## src/rtl/mem_pkg.sv

```systemverilog
// Shared parameters and types for the burst memory master.
// Latency: n/a (declarations only).
// Backpressure: n/a (declarations only).
package mem_pkg;

  localparam int DATA_SIZE  = 8;   // bits per memory word
  localparam int ADDR_WIDTH = 12;  // 4096 locations
  localparam int LEN_WIDTH  = 8;   // burst length field, beats = len + 1

  typedef enum logic [1:0] {
    IDLE  = 2'd0,
    WRITE = 2'd1,
    READ  = 2'd2,
    DRAIN = 2'd3
  } mem_burst_state_t;

  // Occupancy of the 2-entry read FIFO rebuilt from its full/empty flags.
  function automatic logic [1:0] fifo_occupancy(input logic full, input logic empty);
    if (full) begin
      return 2'd2;
    end else if (empty) begin
      return 2'd0;
    end
    return 2'd1;
  endfunction

endpackage

```

## src/rtl/mem_rd_fifo.sv

```systemverilog
// Two-entry read-data buffer between memory read port and rdValid/rdReady stream.
// Latency: a push is visible at headData the cycle after it is written.
// Backpressure: push while full (without a pop) is dropped; pop while empty is ignored.
//
// Ports: clock, reset (sync, active-high); push/pushData write side;
//        pop read side; full/empty flags; headData = oldest entry.
module mem_rd_fifo
  import mem_pkg::*;
#(
  parameter int WIDTH = DATA_SIZE
) (
  input  logic             clock,
  input  logic             reset,
  input  logic             push,
  input  logic [WIDTH-1:0] pushData,
  input  logic             pop,
  output logic             full,
  output logic             empty,
  output logic [WIDTH-1:0] headData
);

  logic [WIDTH-1:0] slot_q [2];
  logic [WIDTH-1:0] slot_d [2];
  logic             wr_ptr_q, wr_ptr_d;
  logic             rd_ptr_q, rd_ptr_d;
  logic [1:0]       count_q, count_d;
  logic             do_push, do_pop;

  always_comb begin
    do_pop   = pop && (count_q != 2'd0);
    // When full, a same-cycle pop frees the slot the push lands in.
    do_push  = push && ((count_q != 2'd2) || do_pop);
    slot_d   = slot_q;
    wr_ptr_d = wr_ptr_q;
    rd_ptr_d = rd_ptr_q;
    count_d  = count_q;
    if (do_push) begin
      slot_d[wr_ptr_q] = pushData;
      wr_ptr_d         = ~wr_ptr_q;
    end
    if (do_pop) begin
      rd_ptr_d = ~rd_ptr_q;
    end
    if (do_push && !do_pop) begin
      count_d = count_q + 2'd1;
    end else if (do_pop && !do_push) begin
      count_d = count_q - 2'd1;
    end
  end

  always_ff @(posedge clock) begin
    if (reset) begin
      slot_q[0] <= '0;
      slot_q[1] <= '0;
      wr_ptr_q  <= 1'b0;
      rd_ptr_q  <= 1'b0;
      count_q   <= 2'd0;
    end else begin
      slot_q[0] <= slot_d[0];
      slot_q[1] <= slot_d[1];
      wr_ptr_q  <= wr_ptr_d;
      rd_ptr_q  <= rd_ptr_d;
      count_q   <= count_d;
    end
  end

  assign full     = (count_q == 2'd2);
  assign empty    = (count_q == 2'd0);
  assign headData = slot_q[rd_ptr_q];

endmodule

```

## src/rtl/mem_burst_master.sv

```systemverilog
// Burst command front-end driving a single-port synchronous memory.
// Latency: write beats hit memory combinationally; first read beat appears 2 edges after accept.
// Backpressure: wrReady only in WRITE; reads throttle so buffered + in-flight never exceeds 2.
//
// Ports: clock/reset; cmdValid/cmdReady/cmdWrite/cmdAddr/cmdLen command;
//        wrValid/wrReady/wrData write stream; rdValid/rdReady/rdData read stream;
//        busy; memAddr/memWriteData/memReadEnable/memWriteEnable/memReadData memory side.
module mem_burst_master #(
  parameter int DATA_SIZE  = mem_pkg::DATA_SIZE,
  parameter int ADDR_WIDTH = mem_pkg::ADDR_WIDTH,
  parameter int LEN_WIDTH  = mem_pkg::LEN_WIDTH
) (
  input  logic                  clock,
  input  logic                  reset,
  input  logic                  cmdValid,
  output logic                  cmdReady,
  input  logic                  cmdWrite,
  input  logic [ADDR_WIDTH-1:0] cmdAddr,
  input  logic [LEN_WIDTH-1:0]  cmdLen,
  input  logic                  wrValid,
  output logic                  wrReady,
  input  logic [DATA_SIZE-1:0]  wrData,
  output logic                  rdValid,
  input  logic                  rdReady,
  output logic [DATA_SIZE-1:0]  rdData,
  output logic                  busy,
  output logic [ADDR_WIDTH-1:0] memAddr,
  output logic [DATA_SIZE-1:0]  memWriteData,
  output logic                  memReadEnable,
  output logic                  memWriteEnable,
  input  logic [DATA_SIZE-1:0]  memReadData
);
  import mem_pkg::*;

  mem_burst_state_t      state_q, state_d;
  logic [ADDR_WIDTH-1:0] addr_q, addr_d;
  logic [ADDR_WIDTH-1:0] addr_hold_q, addr_hold_d;
  logic [DATA_SIZE-1:0]  wdata_hold_q, wdata_hold_d;
  logic [LEN_WIDTH-1:0]  beat_cnt_q, beat_cnt_d;
  logic                  inflight_q, inflight_d;

  logic                  fifo_full, fifo_empty, fifo_pop;
  logic [DATA_SIZE-1:0]  fifo_head;
  logic [1:0]            occupancy, pending;
  logic                  wr_fire, rd_issue;

  mem_rd_fifo #(
    .WIDTH(DATA_SIZE)
  ) u_rd_fifo (
    .clock    (clock),
    .reset    (reset),
    .push     (inflight_q),   // memory data is valid exactly one cycle after the strobe
    .pushData (memReadData),
    .pop      (fifo_pop),
    .full     (fifo_full),
    .empty    (fifo_empty),
    .headData (fifo_head)
  );

  always_comb begin
    occupancy = fifo_occupancy(fifo_full, fifo_empty);
    fifo_pop  = !reset && !fifo_empty && rdReady;
    // Counting this cycle's pop lets a full-rate stream keep issuing one read per cycle.
    pending   = occupancy + {1'b0, inflight_q} - {1'b0, fifo_pop};

    state_d      = state_q;
    addr_d       = addr_q;
    beat_cnt_d   = beat_cnt_q;
    addr_hold_d  = addr_hold_q;
    wdata_hold_d = wdata_hold_q;
    wr_fire      = 1'b0;
    rd_issue     = 1'b0;
    cmdReady     = 1'b0;
    wrReady      = 1'b0;

    case (state_q)
      IDLE: begin
        cmdReady = 1'b1;
        if (cmdValid) begin
          addr_d     = cmdAddr;
          beat_cnt_d = cmdLen;
          state_d    = cmdWrite ? WRITE : READ;
        end
      end
      WRITE: begin
        wrReady = 1'b1;
        if (wrValid) begin
          wr_fire = 1'b1;
          addr_d  = addr_q + 1'b1;
          if (beat_cnt_q == '0) begin
            state_d = IDLE;
          end else begin
            beat_cnt_d = beat_cnt_q - 1'b1;
          end
        end
      end
      READ: begin
        if (pending < 2'd2) begin
          rd_issue = 1'b1;
          addr_d   = addr_q + 1'b1;
          if (beat_cnt_q == '0) begin
            state_d = DRAIN;
          end else begin
            beat_cnt_d = beat_cnt_q - 1'b1;
          end
        end
      end
      DRAIN: begin
        if (!inflight_q && (fifo_empty || (occupancy == 2'd1 && fifo_pop))) begin
          state_d = IDLE;
        end
      end
      default: state_d = IDLE;
    endcase

    // Reset wins over any handshake in flight this cycle.
    if (reset) begin
      cmdReady = 1'b0;
      wrReady  = 1'b0;
      wr_fire  = 1'b0;
      rd_issue = 1'b0;
    end

    inflight_d = rd_issue;
    if (wr_fire || rd_issue) begin
      addr_hold_d = addr_q;
    end
    if (wr_fire) begin
      wdata_hold_d = wrData;
    end

    busy           = !reset && (state_q != IDLE);
    memWriteEnable = wr_fire;
    memReadEnable  = rd_issue;
    // Address/data show the live beat when strobing, otherwise the last value driven.
    memAddr        = reset ? '0 : ((wr_fire || rd_issue) ? addr_q : addr_hold_q);
    memWriteData   = reset ? '0 : (wr_fire ? wrData : wdata_hold_q);
    rdValid        = !reset && !fifo_empty;
    rdData         = reset ? '0 : fifo_head;
  end

  always_ff @(posedge clock) begin
    if (reset) begin
      state_q      <= IDLE;
      addr_q       <= '0;
      beat_cnt_q   <= '0;
      inflight_q   <= 1'b0;
      addr_hold_q  <= '0;
      wdata_hold_q <= '0;
    end else begin
      state_q      <= state_d;
      addr_q       <= addr_d;
      beat_cnt_q   <= beat_cnt_d;
      inflight_q   <= inflight_d;
      addr_hold_q  <= addr_hold_d;
      wdata_hold_q <= wdata_hold_d;
    end
  end

endmodule

```

## config.mk

```make
export PLATFORM = asap7
export DESIGN_NAME = mem_burst_master
export DESIGN_NICKNAME = d
export VERILOG_FILES = /design/src/rtl/mem_pkg.sv /design/src/rtl/mem_rd_fifo.sv /design/src/rtl/mem_burst_master.sv
export SDC_FILE = /design/constraint.sdc
export NUM_CORES = 1
export LEC_CHECK = 0
export ABC_CLOCK_PERIOD_IN_PS = 892
export BUFFER_PORTS_ARGS = -buffer_cell BUFx2_ASAP7_75t_R
export CAP_MARGIN = 40
export CORE_UTILIZATION = 55
export CORNER = TC
export DETAILED_ROUTE_END_ITERATION = 8
export GPL_ROUTABILITY_DRIVEN = 1
export GPL_TIMING_DRIVEN = 1
export PLACE_DENSITY = 0.81
export SYNTH_ARGS = -nofsm -noshare
export SYNTH_HDL_FRONTEND = slang
export SYNTH_SLANG_ARGS = --single-unit
```

## constraint.sdc

```tcl
# times in ps, capacitances in fF
create_clock -name clock -period 892 [get_ports clock]
set_input_delay 178.4 -clock clock [delete_from_list [all_inputs] [get_ports clock]]
set_output_delay 178.4 -clock clock [all_outputs]
set_load 2 [all_outputs]
```

Word level (Yosys, flattened, before mapping)
Cells that the tools add are included.
{"block": "word_totals", "register_bits": 63, "latchBits": 0, "ramBits": 0, "mem_bits_ro": 0, "input_bits": 42, "output_inout_bits": 34, "n_memories": 0}
{"block": "classes", "add_sub_neg": 6, "multipliers": 0, "div_mod_pow": 0, "order_cmp": 4, "eq_ne": 12, "shift": 0, "muxes": 45, "bitwise": 4, "reduce_logical": 27}
{"op": "$mux W8", "count": 11}
{"op": "$mux W12", "count": 5}
{"op": "$pmux W12 S3", "count": 1}
{"op": "$mux W2", "count": 12}
{"op": "$pmux W8 S3", "count": 1}
{"op": "$bwmux W16", "count": 1}
{"op": "$ne A2 B2 Y1 const B", "count": 7}
{"op": "$add A12 B1 Y12 const B", "count": 1}
{"op": "$mux W1", "count": 12}
{"op": "$logic_and A1 B1 Y1", "count": 10}
{"op": "$demux W8 S1", "count": 1}
{"op": "$logic_not A8 Y1", "count": 1}
{"op": "$pmux W2 S4", "count": 1}
{"op": "$sub A8 B1 Y8 const B", "count": 1}
{"op": "$eq A2 B2 Y1 const B", "count": 3}
{"op": "$reduce_and A6 Y1", "count": 1}
{"op": "$reduce_bool A2 Y1", "count": 3}
{"op": "$logic_not A1 Y1", "count": 5}
{"op": "$eq A2 B1 Y1 const B", "count": 2}
{"op": "$ge A2 B2 Y1 const B", "count": 2}
{"op": "$logic_not A2 Y1", "count": 2}
{"op": "$not A1 Y2", "count": 2}
{"op": "$reduce_and A4 Y1", "count": 1}
{"op": "$logic_or A1 B1 Y1", "count": 3}
{"op": "8 further kinds", "count": 9}

Longest topological paths before layout
Gate-level depths: netlist of the first run.
{"block": "depth", "ltp_word": 13, "ltp_mapped": 8}

Hierarchy
Synthesis of the first run repeated with hierarchy kept, for this count alone.
{"block": "unflattened", "hier_cells": 398, "hier_area_um2": 49.980}
{"mod": "mem_burst_master", "n_inst": 1, "cells_each": 292, "area_each_um2": 35.925, "seq_area_each_um2": 12.539}
{"mod": "mem_rd_fifo", "n_inst": 1, "cells_each": 106, "area_each_um2": 14.055, "seq_area_each_um2": 5.832}

Worst setup path after synthesis of the first run
Ideal clock, no wire load.
{"block": "synth_path", "path_type": "in2out", "from": "input port rdReady", "to": "output port memAddr[10]", "arrival_time_ps": 364.0, "required_time_ps": 713.6, "setup_slack_ps": 349.6, "path_stages": 7, "path_buffers": 2, "path_cell_list": "BUFx6f AND2x2 OR3x1 AOI21x1 BUFx6f NAND2x1 OA211x2"}
{"block": "synth_between", "elab_chain_cells": 9}
{"element": "start: declaration", "line": "mem_burst_master.sv:24", "rtl": "input logic rdReady,"}
{"element": "$logic_and A1 B1 Y1", "line": "mem_burst_master.sv:62", "rtl": "fifo_pop = !reset && !fifo_empty && rdReady;"}
{"element": "$sub A2 B1 Y2", "line": "mem_burst_master.sv:64", "rtl": "pending = occupancy + {1'b0, inflight_q} - {1'b0, fifo_pop};"}
{"element": "$lt A2 B2 Y1", "line": "mem_burst_master.sv:98", "rtl": "if (pending < 2'd2) begin"}
{"element": "$mux W1", "line": "mem_burst_master.sv:98"}
{"element": "$mux W1", "line": "mem_burst_master.sv:76", "rtl": "case (state_q)"}
{"element": "$mux W1", "line": "mem_burst_master.sv:117", "rtl": "if (reset) begin"}
{"element": "$logic_or A1 B1 Y1", "line": "mem_burst_master.sv:136", "rtl": "memAddr = reset ? '0 : ((wr_fire || rd_issue) ? addr_q : addr_hold_q);"}
{"element": "$mux W12 (2 in a row)"}
{"element": "end: declaration", "line": "mem_burst_master.sv:27", "rtl": "output logic [ADDR_WIDTH-1:0] memAddr,"}
No other way between the ends.

Worst setup path after layout of the first run
{"block": "layout_path", "from": "input port reset", "to": "output port memAddr[2]"}
{"block": "layout_between", "elab_chain_cells": 11, "word_cells_on_any_way": 12, "classes_between": "1 x add/sub; 1 x order compare; 6 x mux; 4 x reduce/logical"}
{"element": "start: declaration", "line": "mem_burst_master.sv:14", "rtl": "input logic reset,"}
{"element": "$logic_not A1 Y1", "line": "mem_burst_master.sv:62"}
{"element": "$logic_and A1 B1 Y1 (2 in a row)", "line": "mem_burst_master.sv:62"}
{"element": "$sub A2 B1 Y2", "line": "mem_burst_master.sv:64"}
{"element": "$lt A2 B2 Y1", "line": "mem_burst_master.sv:98"}
{"element": "$mux W1", "line": "mem_burst_master.sv:98"}
{"element": "$mux W1", "line": "mem_burst_master.sv:76"}
{"element": "$mux W1", "line": "mem_burst_master.sv:117"}
{"element": "$logic_or A1 B1 Y1", "line": "mem_burst_master.sv:136"}
{"element": "$mux W12"}
{"element": "$mux W12 (*)"}
Mark *: on every way between the ends. The rest lies on a longest branch, timed or not.

==> results of run 1 <==
-- layout make-up --
type | count | area [µm²]
fill | 478 | 33.56
tap | 70 | 2.041
inverter | 47 | 2.158
clock buffer | 13 | 1.254
timing repair buffer | 78 | 5.788
sequential | 63 | 18.37
multi-input combinational | 262 | 27.15
-- logic make-up (layout without fill, tap and decap cells) --
group                  after synthesis  count (layout)  share of synthesized area (%)
AO/OA/AOI/OAI                      127             127                          29.52
buffers and inverters               81             138                          10.60
flip-flops                          63              63                          36.08
AND/OR/NAND/NOR                    133             133                          23.14
XOR/XNOR                             2               2                         0.6586
-- power groups by stage --
| stage | logic [mW] | clock network, mW | registers [mW] |
|---|---|---|---|
| after floorplan | 0.169 | 0 | 0.143 |
| after global placement | 0.174 | 0 | 0.150 |
| after detailed placement | 0.177 | 0 | 0.150 |
| after CTS | 0.177 | 0.0506 | 0.146 |
| after global routing | 0.187 | 0.0528 | 0.148 |
| final | 0.178 | 0.0502 | 0.146 |
-- state kept, by name, summed over array words and instances, names as in the netlist --
register and cells:
inflight_q 1, beat_cnt_q 8, addr_hold_q 12, u_rd_fifo.slot_q 16, addr_q 12, state_q 2
u_rd_fifo.rd_ptr_q 1, u_rd_fifo.wr_ptr_q 1, u_rd_fifo.count_q 2, wdata_hold_q 8
-- Yosys cell counts --
| master | n |
|---|---|
| XOR2x2 | 1 |
| XNOR2x1 | 1 |
| OR3x1 | 20 |
| NOR2x1 | 22 |
| BUFx3 | 3 |
| AO32x1 | 14 |
| AO31x2 | 1 |
| INVx2 | 2 |
| BUFx2 | 20 |
| INVx3 | 1 |
| AO21x1 | 31 |
| AO211x2 | 1 |
| AO221x1 | 7 |
| AND2x2 | 13 |
| BUFx6f | 8 |
| BUFx4f | 3 |
| INVx4 | 1 |
| OA211x2 | 42 |
| OR2x2 | 7 |
| OA22x2 | 1 |
| AOI21x1 | 3 |
| OAI21x1 | 3 |
| AND4x1 | 7 |
| AOI211x1 | 1 |
| AND3x1 | 15 |
| INVx1 | 43 |
| OR4x1 | 3 |
| AO22x1 | 11 |
| OA21x2 | 6 |
| NAND2x1 | 46 |
| AOI221x1 | 6 |
| DFFHQNx1 | 63 |
-- worst max-delay path, stage by stage --
cell     delay [ps]
BUFx2            16
BUFx3            53
INVx1            25
AND4x1           29
AOI21x1          48
BUFx6f           42
NAND2x1          10
OA211x2          37
BUFx2            24
-- layout by cell type (no fill, tap or decap), drive strengths merged, types with 3 or more instances in the layout --
| cell type | n |
|---|---|
| OA21 | 6 |
| NOR2 | 22 |
| AND2 | 13 |
| AOI221 | 6 |
| INV | 47 |
| OAI21 | 3 |
| AO21 | 31 |
| AOI21 | 3 |
| OA211 | 42 |
| DFFHQN | 63 |
| AND3 | 15 |
| OR2 | 7 |
| AND4 | 7 |
| AO32 | 14 |
| OR4 | 3 |
| OR3 | 20 |
| AO22 | 11 |
| NAND2 | 46 |
| BUF | 91 |
| AO221 | 7 |
-- through the flow --
step	instance area, µm²	total power, mW	setup WS, ps
after floorplan	50.91	0.3117	349.6
after global placement	55.36	0.3239	231.1
after detailed placement	55.51	0.3267	241.1
after CTS	56.76	0.3738	240.3
after global routing	56.76	0.3874	225.9
final	56.76	0.3741	241.7
-- layer usage --
metal / routed length (µm) / part of all wire [%] / GRT usage [%] / vias up
M1: - / - / - / 1539
M2: 363 / 38 / 18.85 / 2036
M3: 440 / 47 / 16.56 / 239
M4: 85 / 9.0 / 2.365 / 58
M5: 53 / 5.6 / 4.040 / 0
M6: 0 / 0 / 0 / 0
M7: 0 / 0 / 0 / -
-- path summary, 6_finish.rpt --
path | start | to | slack [ps]
min reg2reg | addr_q[10]$_SDFFE_PP0P_ | addr_q[10]$_SDFFE_PP0P_ | 65
max | reset | memAddr[2] | 242
min | addr_q[10]$_SDFFE_PP0P_ | addr_q[10]$_SDFFE_PP0P_ | 65
max reg2reg | state_q[0]$_SDFFE_PP0P_ | addr_q[0]$_SDFFE_PP0P_ | 507
==> Implementation_results.wiki, run 1 <==
{| class="wikitable"
! Metric !! Value
|-
| Share of the synthesized area in the top cell type || about 36%
|-
| Leakage Power || between 40 and 50 nW
|-
| Total power divided by cell area || around 6600 mW/mm²
|-
| Setup repair after global routing missed its margin || false
|-
| Synth-to-layout area growth || 11.48%
|-
| Final Routed Wirelength || 943 µm
|-
| Transition time of the tightest slew-check pin || 199.4 ps
|-
| Number of pins exceeding their max-slew limit in the final report || 0
|-
| Relative contribution of sequential cells to total power || 39.1%
|-
| Classification of the worst setup path || primary input to output port
|-
| TritonCTS clock tree || built
|-
| Iteration-0 DRC count of the detailed router || 65
|-
| Detailed Routing Iterations Pass 1 || 4
|-
| TNS Setup || 0 ps
|-
| Count of endpoints failing setup in the final report || 0
|-
| Sequential cell area fraction in the yosys report || around 36%
|-
| Yosys top cell by area || DFFHQNx1
|-
| Worst VDD drop || roughly 0.0019 V
|-
| Number of nets produced by synthesis || roughly 450
|-
| Post-synth design cell area || 50.91 µm²
|-
| Starting density of the core || around 56%
|-
| Sum of overflow across all layers after global routing || 0
|-
| Die Area || 135.0 µm²
|-
| Switch share || 38.48%
|-
| Final ANT Viol Nets || 0
|-
| Clock-pin slew on the worst setup and hold paths || 30 ps
|-
| Via density per instance || a little over 7
|-
| Launching element type of the critical path || primary input
|-
| Max clock buf depth || 2
|-
| Final weighted congestion in routability-driven placement || around 0.54
|-
| Fmax || around 1500 MHz
|-
| Core Rows || 35
|-
| H-tree levels || 3
|-
| First-pass GRT wire length || about 1500 µm
|-
| Mean routed wirelength per cell || 1.769 µm
|-
| Hold violation count in the final report || 0
|-
| Via count of the first global-routing pass || 3639
|-
| Number of buffers inserted during clock tree synthesis || 9
|-
| Number of warnings reported in the yosys synthesis log || 1
|-
| Core utilization of the finished layout || a little over three fifths
|-
| Signal arrival time at the worst endpoint || 472 ps
|-
| WHS Path Cells || 1
|-
| Final HPWL DP || roughly 650 µm
|-
| Die height || 11.62 µm
|-
| Cell variety after synth || 32
|-
| Clock root buffer || BUFx2
|-
| Net total in the final layout || about 500
|-
| Fin cells || between 500 and 600
|-
| Logic gate share of total power || a little under half
|-
| Max-cap violation count || 0
|-
| Latest clock arrival within the worst-skew pair || 61 ps
|-
| Pin count of the biggest net entering global routing || 62
|-
| Slew margin rel. || 37.69%
|-
| Total global-route track usage || 8.526%
|-
| Clock sinks || 63
|-
| Mapped Avg Cell Area || 0.1254 µm²
|-
| Internal power || 0.2301 mW
|-
| Worst-case reg-to-reg path depth || 5
|-
| Total via count after detailed routing || between 3000 and 4000
|-
| Worst hold slack across all endpoints || 65.15 ps
|-
| Number of setup buffers added after CTS || 0
|-
| Hold buffer count at CTS || 0
|-
| Fraction of final layout cells sized beyond drive strength 1 || 36.07%
|-
| Top fanout value on the critical path || 32
|-
| Required time at the worst-slack endpoint || 714 ps
|-
| Status || finished clean
|-
| Placed cell count || 520
|-
| Core box area || around 90 µm²
|-
| Die span in x || roughly 12 µm
|-
| Largest clock skew in the final design || between 4 and 5 ps
|-
| Min-delay worst type || register to register
|-
| Count of mapped cells out of synthesis || between 400 and 500
|-
| Num ports || 76
|-
| Ranking of synthesized cells by area || DFFHQNx1 (36%), OA211x2 (9.6%), NAND2x1 (7.9%)
|-
| Portion of total power attributed to the clock network || 13.4%
|-
| Drt drc || 0
|-
| Critical Path Sink Type || output port
|-
| Flop and latch count out of synthesis || 63
|-
| Cts repair resizes || 0
|-
| Min Clock Period, post-route || 650.3 ps
|-
| Share of the cycle needed by the critical path after routing || 72.90%
|-
| Switching power of the nets || 0.1439 mW
|-
| Antenna diode count || 0
|-
| Port bufs || 75
|}
Power figures use the tool's default switching activity.
==> inputs of run 2 (changes only) <==
--- a/config.mk
+++ b/config.mk
@@ -5,15 +5,16 @@
 export SDC_FILE = /design/constraint.sdc
 export NUM_CORES = 1
 export LEC_CHECK = 0
-export ABC_CLOCK_PERIOD_IN_PS = 892
+export ABC_AREA = 1
+export ABC_CLOCK_PERIOD_IN_PS = 570
 export BUFFER_PORTS_ARGS = -buffer_cell BUFx2_ASAP7_75t_R
 export CAP_MARGIN = 40
-export CORE_UTILIZATION = 55
+export CORE_UTILIZATION = 51
 export CORNER = TC
 export DETAILED_ROUTE_END_ITERATION = 8
 export GPL_ROUTABILITY_DRIVEN = 1
 export GPL_TIMING_DRIVEN = 1
-export PLACE_DENSITY = 0.81
+export PLACE_DENSITY = 0.79
 export SYNTH_ARGS = -nofsm -noshare
 export SYNTH_HDL_FRONTEND = slang
 export SYNTH_SLANG_ARGS = --single-unit
==> constraint.sdc (replaced) <==
# times in ps, capacitances in fF
create_clock -name clock -period 570 [get_ports clock]
set_input_delay 114 -clock clock [delete_from_list [all_inputs] [get_ports clock]]
set_output_delay 114 -clock clock [all_outputs]
set_load 2 [all_outputs]
==> Implementation_results.wiki, run 2 <==
{| class="wikitable"
! Metric !! Value
|-
| Status || finished clean
|-
| Most common library cell in the layout ignoring fill and taps || BUFx2
|-
| Starting density of the core || 52.87% (-3.5 points)
|-
| Sequential cell area fraction in the yosys report || 35.79% (-0.30 points)
|-
| Detailed Routing Iterations Pass 1 || 4 (unchanged)
|-
| Relative contribution of sequential cells to total power || 33.7% (-5.4 points)
|-
| Final HPWL DP || 729.2 µm (+11%)
|-
| Adder-cell share of the synthesized area || 0% (unchanged)
|-
| Die Area || 144.8 µm² (+7.2%)
|-
| Synth-to-layout area growth || 16.73%
|-
| Antenna diode count || 0 (unchanged)
|-
| Largest clock skew in the final design || 6.371 ps (+1.387 ps)
|-
| FFs w/ async S/R, synth || 0% (unchanged)
|-
| Iteration-0 DRC count of the detailed router || 61 (-6.2%)
|-
| Max clock buf depth || 2 (unchanged)
|-
| Clock-pin slew on the worst setup and hold paths || 37 ps (+6 ps)
|-
| Top library cells by usage in the layout, fill and taps aside || BUFx2 (84), DFFHQNx1 (63), AO21x1 (52)
|-
| Number of buffers inserted during clock tree synthesis || 9 (unchanged)
|-
| TNS Setup || 0 ps (unchanged)
|-
| Min Clock Period, post-route || between 500 and 600 ps
|-
| Final weighted congestion in routability-driven placement || 0.5296 (-1.6%)
|-
| Hold buffer count at CTS || 0 (unchanged)
|-
| Logic gate share of total power || 44.4% (-3.1 points)
|-
| TritonCTS clock tree || built
|-
| Share of the cycle needed by the critical path after routing || ~95%
|-
| Total power divided by cell area || 10980 mW/mm² (+67%)
|-
| Portion of total power attributed to the clock network || 21.9% (+8.5 points)
|-
| Xor/xnor share of the synthesized area || 2.499% (+1.8 points)
|-
| Launching element type of the critical path || register
|-
| Switching power of the nets || 0.2521 mW (+75%)
|-
| Critical-path cell with the highest stage delay || DFFHQNx1
|-
| Clock root buffer || BUFx2
|-
| Fraction of final layout cells sized beyond drive strength 1 || 29.16% (-6.9 points)
|-
| Transition time of the tightest slew-check pin || 158.7 ps (-40.66 ps)
|-
| M2 demand-to-capacity share in global routing || 19.85% (+0.99 points)
|-
| Cts repair resizes || 0 (unchanged)
|-
| H-tree levels || 3 (unchanged)
|-
| Latest clock arrival within the worst-skew pair || 66 ps (+5 ps)
|-
| Number of pins exceeding their max-slew limit in the final report || 0 (unchanged)
|-
| First-pass GRT wire length || 1677 µm (+8.8%)
|-
| Ranking of synthesized cells by area || DFFHQNx1 (36%), AO21x1 (8.9%), AOI21x1 (8.2%)
|-
| Internal power || 0.4060 mW (+76%)
|-
| Switch share || 38.30% (-0.18 points)
|-
| Sum of overflow across all layers after global routing || 0 (unchanged)
|-
| Critical Path Sink Type || output port
|-
| Leakage Power || 51.99 nW (+5.2%)
|-
| Pin count of the biggest net entering global routing || 44 (-29%)
|-
| Count of mapped cells out of synthesis || 419 (+3.2%)
|-
| Peak-usage layer in the global routing report || M2
|-
| Sequence of cells on the critical path || INVx1 > NAND2x1 > BUFx3 > INVx1 > NAND2x1 > OR3x2 > NAND2x2 > AO21x1 > NOR2x1 > BUFx2
|-
| Port bufs || 75 (unchanged)
|-
| Compound-Gate Fraction of Synth Area || 28.54% (-0.98 points)
|-
| Die height || 12.03 µm (+3.5%)
|-
| Worst hold slack across all endpoints || 61.57 ps (-3.589 ps)
|-
| Combinational family with the most area after synthesis || compound AO/OA/AOI/OAI gates
|-
| Die span in x || 12.03 µm (+3.5%)
|-
| Flop and latch count out of synthesis || 63 (unchanged)
|-
| Num ports || 76 (unchanged)
|-
| Total global-route track usage || 8.762% (+0.24 points)
|-
| Post-synth design cell area || 51.34 µm² (+0.83%)
|-
| Global Route M4 Usage || 3.801% (+1.4 points)
|-
| Register bank with the most flops || u_rd_fifo.slot_q
|-
| Via density per instance || 6.744 (-7.2%)
|-
| Min-delay worst type || register to register
|-
| Setup repair after global routing missed its margin || false
|-
| Cell variety after synth || 27 (-16%)
|-
| Top cell types by occurrence after synthesis || DFFHQNx1 (63), AO21x1 (52), NAND2x1 (43)
|-
| Tot Pwr || 0.6581 mW (+76%)
|-
| Via count of the first global-routing pass || 3661 (+0.60%)
|-
| Slew margin rel. || 50.39% (+13 points)
|-
| Top fanout value on the critical path || 15 (-53%)
|-
| Number of nets produced by synthesis || 461 (+2.9%)
|-
| Signal arrival time at the worst endpoint || 425 ps (-47 ps)
|-
| Total via count after detailed routing || 3770 (-2.6%)
|-
| Required time at the worst-slack endpoint || 456 ps (-258 ps)
|-
| Clock sinks || 63 (unchanged)
|-
| Mean routed wirelength per cell || 1.796 µm (+1.5%)
|-
| Classification of the worst setup path || register to output port
|-
| Share of the synthesized area in the top cell type || 35.79% (-0.30 points)
|-
| Mapped Avg Cell Area || 0.1225 µm² (-2.3%)
|-
| Largest stage delay on the critical path || 77 ps (+24 ps)
|-
| Worst VDD drop || 0.005438 V (+180%)
|-
| Drt drc || 0 (unchanged)
|-
| Largest registers || u_rd_fifo.slot_q x16, addr_hold_q x12, addr_q x12
|-
| Flip-flop cell with the highest count after synthesis || DFFHQNx1
|-
| Fmax || 1856 MHz
|-
| Core Rows || 36 (+2.9%)
|-
| Number of setup buffers added after CTS || 0 (unchanged)
|-
| Max-cap violation count || 0 (unchanged)
|-
| Yosys top cell by area || DFFHQNx1
|-
| Final Routed Wirelength || 1004 µm (+6.5%)
|-
| Count of endpoints failing setup in the final report || 0 (unchanged)
|-
| Hold violation count in the final report || 0 (unchanged)
|-
| Most used standard cell by instance count after synthesis || DFFHQNx1
|-
| Final ANT Viol Nets || 0 (unchanged)
|-
| Core box area || 97.10 µm² (+7.5%)
|-
| Post-synthesis simple-gate area fraction || 25.13% (+2.0 points)
|-
| M3 Use GR || 15.84% (-0.72 points)
|-
| Number of warnings reported in the yosys synthesis log || 1 (unchanged)
|-
| Max FFs per register || 16 (unchanged)
|-
| Net total in the final layout || 524 (+4.2%)
|}
## run 2: final timing paths
kind	start	slack, ps	depth (start not counted)	to
worst min-delay path	addr_q[5]$_SDFFE_PP0P_	62	1	addr_q[5]$_SDFFE_PP0P_
worst min register to register	addr_q[5]$_SDFFE_PP0P_	62	1	addr_q[5]$_SDFFE_PP0P_
worst max register to register	state_q[1]$_SDFFE_PP0P_	135	9	beat_cnt_q[1]$_SDFFE_PP0P_
worst max-delay path	state_q[1]$_SDFFE_PP0P_	31	10	memAddr[1]
## run 2: area by class of cell
type                            count  area, µm²
Clock buffer                       14      2.522
Timing Repair Buffer               79      5.876
Fill cell                         516      37.18
Sequential cell                    63      18.37
Inverter                           44      1.968
Multi-Input combinational cell    285      28.90
Tap cell                           72      2.100
Clock inverter                      2     0.1895
## run 2: cells by family after synthesis
group | after synthesis
buffers and inverters | 71
xor gates and xnor gates | 8
DFF | 63
AOI/OAI and AO/OA | 139
and+or+nand+nor | 138
## run 2: stage by stage
step	setup slack, ps	std cells	util (%)	area [µm²]
4_1_cts	11.65	559	61.65	59.87
6_report	31.32	559	61.71	59.92
5_1_grt	6.617	559	61.71	59.92
3_5_place_dp	45.06	543	58.86	57.15
2_1_floorplan	114.2	419	-	51.34
3_3_place_gp	49.04	543	58.86	57.15
## run 2: per-layer routing
layer	vias up	wire length, µm
M6	0	0
M7	-	0
M2	1977	391
M1	1529	-
M3	210	459
M5	0	51
M4	54	101
## run 2: power groups by stage
stage | sequential [mW] | combinational, mW | clock [mW]
2_1_floorplan | 0.220 | 0.264 | 0
5_1_grt | 0.224 | 0.308 | 0.150
4_1_cts | 0.222 | 0.293 | 0.145
3_5_place_dp | 0.228 | 0.292 | 0
6_report | 0.222 | 0.292 | 0.144
3_3_place_gp | 0.228 | 0.289 | 0
## run 2: worst max-delay path: cells and delay by family (launching register included)
kind	cells	cell delay, ps
AO/OA/AOI/OAI	1	27
buffers and inverters	4	116
flip-flops	1	77
AND/OR/NAND/NOR	5	134
==> inputs of run 3 (changes only) <==
--- a/config.mk
+++ b/config.mk
@@ -9,12 +9,13 @@
 export ABC_CLOCK_PERIOD_IN_PS = 570
 export BUFFER_PORTS_ARGS = -buffer_cell BUFx2_ASAP7_75t_R
 export CAP_MARGIN = 40
-export CORE_UTILIZATION = 51
+export CORE_ASPECT_RATIO = 1.1
+export CORE_UTILIZATION = 42
 export CORNER = TC
 export DETAILED_ROUTE_END_ITERATION = 8
 export GPL_ROUTABILITY_DRIVEN = 1
 export GPL_TIMING_DRIVEN = 1
-export PLACE_DENSITY = 0.79
+export PLACE_DENSITY = 0.68
 export SYNTH_ARGS = -nofsm -noshare
 export SYNTH_HDL_FRONTEND = slang
 export SYNTH_SLANG_ARGS = --single-unit
==> Implementation_results.wiki, run 3 (synthesis gave the netlist of run 2 again) <==
{| class="wikitable"
! Metric !! Value
|-
| Status || finished clean
|-
| Fin cells || 570 (+2.0%)
|-
| Pin count of the biggest net entering global routing || 33 (-25%)
|-
| Area used by multi-input combinational logic || 29.01 µm² (+0.40%)
|-
| Num ports || 76 (unchanged)
|-
| Number of buffers inserted during clock tree synthesis || 9 (unchanged)
|-
| Min Clock Period, post-route || 536.5 ps (-2.140 ps)
|-
| CP delay by family, top || simple AND/OR/NAND/NOR gates
|-
| H-tree levels || 3 (unchanged)
|-
| Signal arrival time at the worst endpoint || 423 ps (-2 ps)
|-
| Sequential cell area || 18.37 µm² (unchanged)
|-
| Iteration-0 DRC count of the detailed router || 72 (+18%)
|-
| M4 wire length || 76 µm (-25%)
|-
| Classification of the worst setup path || register to output port
|-
| Sum of overflow across all layers after global routing || 0 (unchanged)
|-
| Number of filler instances in the final layout || 641 (+24%)
|-
| Die span in x || 12.54 µm (+4.2%)
|-
| Slew margin rel. || 52.45% (+2.1 points)
|-
| Leakage Power || 50.62 nW (-2.6%)
|-
| Hold buffer count at CTS || 0 (unchanged)
|-
| Antenna diode count || 0 (unchanged)
|-
| Core utilization of the finished layout || 50.15% (-12 points)
|-
| Latest clock arrival within the worst-skew pair || 61 ps (-5 ps)
|-
| Most common library cell in the layout ignoring fill and taps || BUFx2
|-
| Total power divided by cell area || 10500 mW/mm² (-4.4%)
|-
| Core Rows || 42 (+17%)
|-
| Setup repair after global routing missed its margin || false
|-
| Hold path startpoint || addr_q[2]$_SDFFE_PP0P_
|-
| Detailed Routing Iterations Pass 1 || 3 (-1)
|-
| Tot Pwr || 0.6256 mW (-4.9%)
|-
| Clock root buffer || BUFx4
|-
| Largest stage delay on the critical path || 77 ps (about the same)
|-
| Number of pins exceeding their max-slew limit in the final report || 0 (unchanged)
|-
| Core box area || 118.8 µm² (+22%)
|-
| Via count of the first global-routing pass || 3539 (-3.3%)
|-
| Fraction of final layout cells sized beyond drive strength 1 || 29.42% (+0.27 points)
|-
| Min-delay worst type || register to register
|-
| Starting density of the core || 43.21% (-9.7 points)
|-
| Hold violation count in the final report || 0 (unchanged)
|-
| Net total in the final layout || 523 (-0.19%)
|-
| Top fanout value on the critical path || 15 (unchanged)
|-
| Fmax || 1864 MHz (+0.40%)
|-
| Worst R2R Start || state_q[1]$_SDFFE_PP0P_
|-
| Sequence of cells on the critical path || INVx1 > NAND2x2 > INVx1 > NAND2x1 > OR3x2 > NAND2x2 > AO21x1 > NOR2x1 > BUFx2
|-
| Clock sinks || 63 (unchanged)
|-
| Wire length on M3 || 478 µm (+4.1%)
|-
| Final HPWL DP || 751.5 µm (+3.1%)
|-
| Launching element type of the critical path || register
|-
| Mean routed wirelength per cell || 1.774 µm (-1.2%)
|-
| Worst VDD drop || 0.004214 V (-23%)
|-
| Max-cap violation count || 0 (unchanged)
|-
| Transition time of the tightest slew-check pin || 152.1 ps (-6.597 ps)
|-
| Total global-route track usage || 7.373% (-1.4 points)
|-
| Register bank with the most flops || u_rd_fifo.slot_q
|-
| Number of setup buffers added after CTS || 0 (unchanged)
|-
| Count of endpoints failing setup in the final report || 0 (unchanged)
|-
| Largest clock skew in the final design || 3.356 ps (-3.014 ps)
|-
| Die height || 13.60 µm (+13%)
|-
| Largest registers || u_rd_fifo.slot_q x16, addr_hold_q x12, addr_q x12
|-
| Critical-path cell with the highest stage delay || DFFHQNx1
|-
| Share of the cycle needed by the critical path after routing || 94.13% (-0.38 points)
|-
| First-pass GRT wire length || 1644 µm (-2.0%)
|-
| Via density per instance || 6.674 (-1.0%)
|-
| Required time at the worst-slack endpoint || 456 ps (about the same)
|-
| TritonCTS clock tree || built
|-
| Final weighted congestion in routability-driven placement || 0.5226 (-1.3%)
|-
| Port bufs || 75 (unchanged)
|-
| Final Routed Wirelength || 1011 µm (+0.70%)
|-
| Critical Path Sink Type || output port
|-
| Max clock buf depth || 2 (unchanged)
|-
| Clock-pin slew on the worst setup and hold paths || 21 ps (-16 ps)
|-
| Drt drc || 0 (unchanged)
|-
| Total via count after detailed routing || 3804 (+0.90%)
|-
| Final ANT Viol Nets || 0 (unchanged)
|-
| TNS Setup || 0 ps (unchanged)
|-
| Die Area || 170.5 µm² (+18%)
|-
| DRT M2 WL || 414 µm (+5.9%)
|-
| Worst setup path startpoint || state_q[1]$_SDFFE_PP0P_
|-
| Max FFs per register || 16 (unchanged)
|-
| Worst hold slack across all endpoints || 59.57 ps (-1.998 ps)
|-
| Top library cells by usage in the layout, fill and taps aside || BUFx2 (76), DFFHQNx1 (63), AO21x1 (52)
|-
| Placed cell count || 554 (+2.0%)
|-
| Combined buffer and inverter count along the critical path || 3 (-1)
|-
| Synth-to-layout area growth || 16.05%
|}
run 3: cell count changes in the layout (fill, tap and decap cells not counted), sizes merged:
cell  change
BUF       +1
INV       -2
run 3: through the flow:
| stage | setup slack, ps | instance area, µm² |
|---|---|---|
| 5_1_grt | 11.54 | 59.57 |
| 3_5_place_dp | 44.34 | 57.36 |
| 2_1_floorplan | 114.2 | 51.34 |
| 6_report | 33.46 | 59.57 |
| 4_1_cts | 12.77 | 59.52 |
| 3_3_place_gp | 50.45 | 57.36 |
run 3: routing by layer:
metal  global-route usage (%)  share of wire [%]
M7                          0                  0
M6                          0                  0
M2                      16.71                 41
M3                      14.11                 47
M4                      2.222                7.5
M5                      2.987                4.1
run 3: worst paths after layout:
kind              slack, ps  depth (start not counted)                          to
setup reg to reg        133                          8  beat_cnt_q[1]$_SDFFE_PP0P_
hold reg to reg          60                          1      addr_q[2]$_SDFFE_PP0P_
hold / removal           60                          1      addr_q[2]$_SDFFE_PP0P_
setup / recovery         33                          9                  memAddr[1]
run 3: what timing repair did:
action                                  4_1_cts  5_1_grt
gates cloned                                  0        0
endpoints found under the setup margin       12       12
resized for setup                             2        1
run 3: final cells by class:
cell class,instances,area share (%)
multi-input cells,285,48.70
flip-flops and latches,63,30.84
repair buffers,78,9.618
well taps,84,4.112
clock buffers,16,3.426
inverters,44,3.304
run 3: power by group:
part / switching (mW) / total, mW / internal [mW]
combinational: 0.165 / 0.291 / 0.126
clock: 0.0462 / 0.112 / 0.0655
sequential: 0.0335 / 0.223 / 0.189
run 3: worst reg2reg max path, delay by kind of cell, from the launching register on:
family	cells	stage delay (ps)
AO/OA/AOI/OAI	1	13
AND/OR/NAND/NOR	5	245
flip-flops	1	77
buffers and inverters	2	96
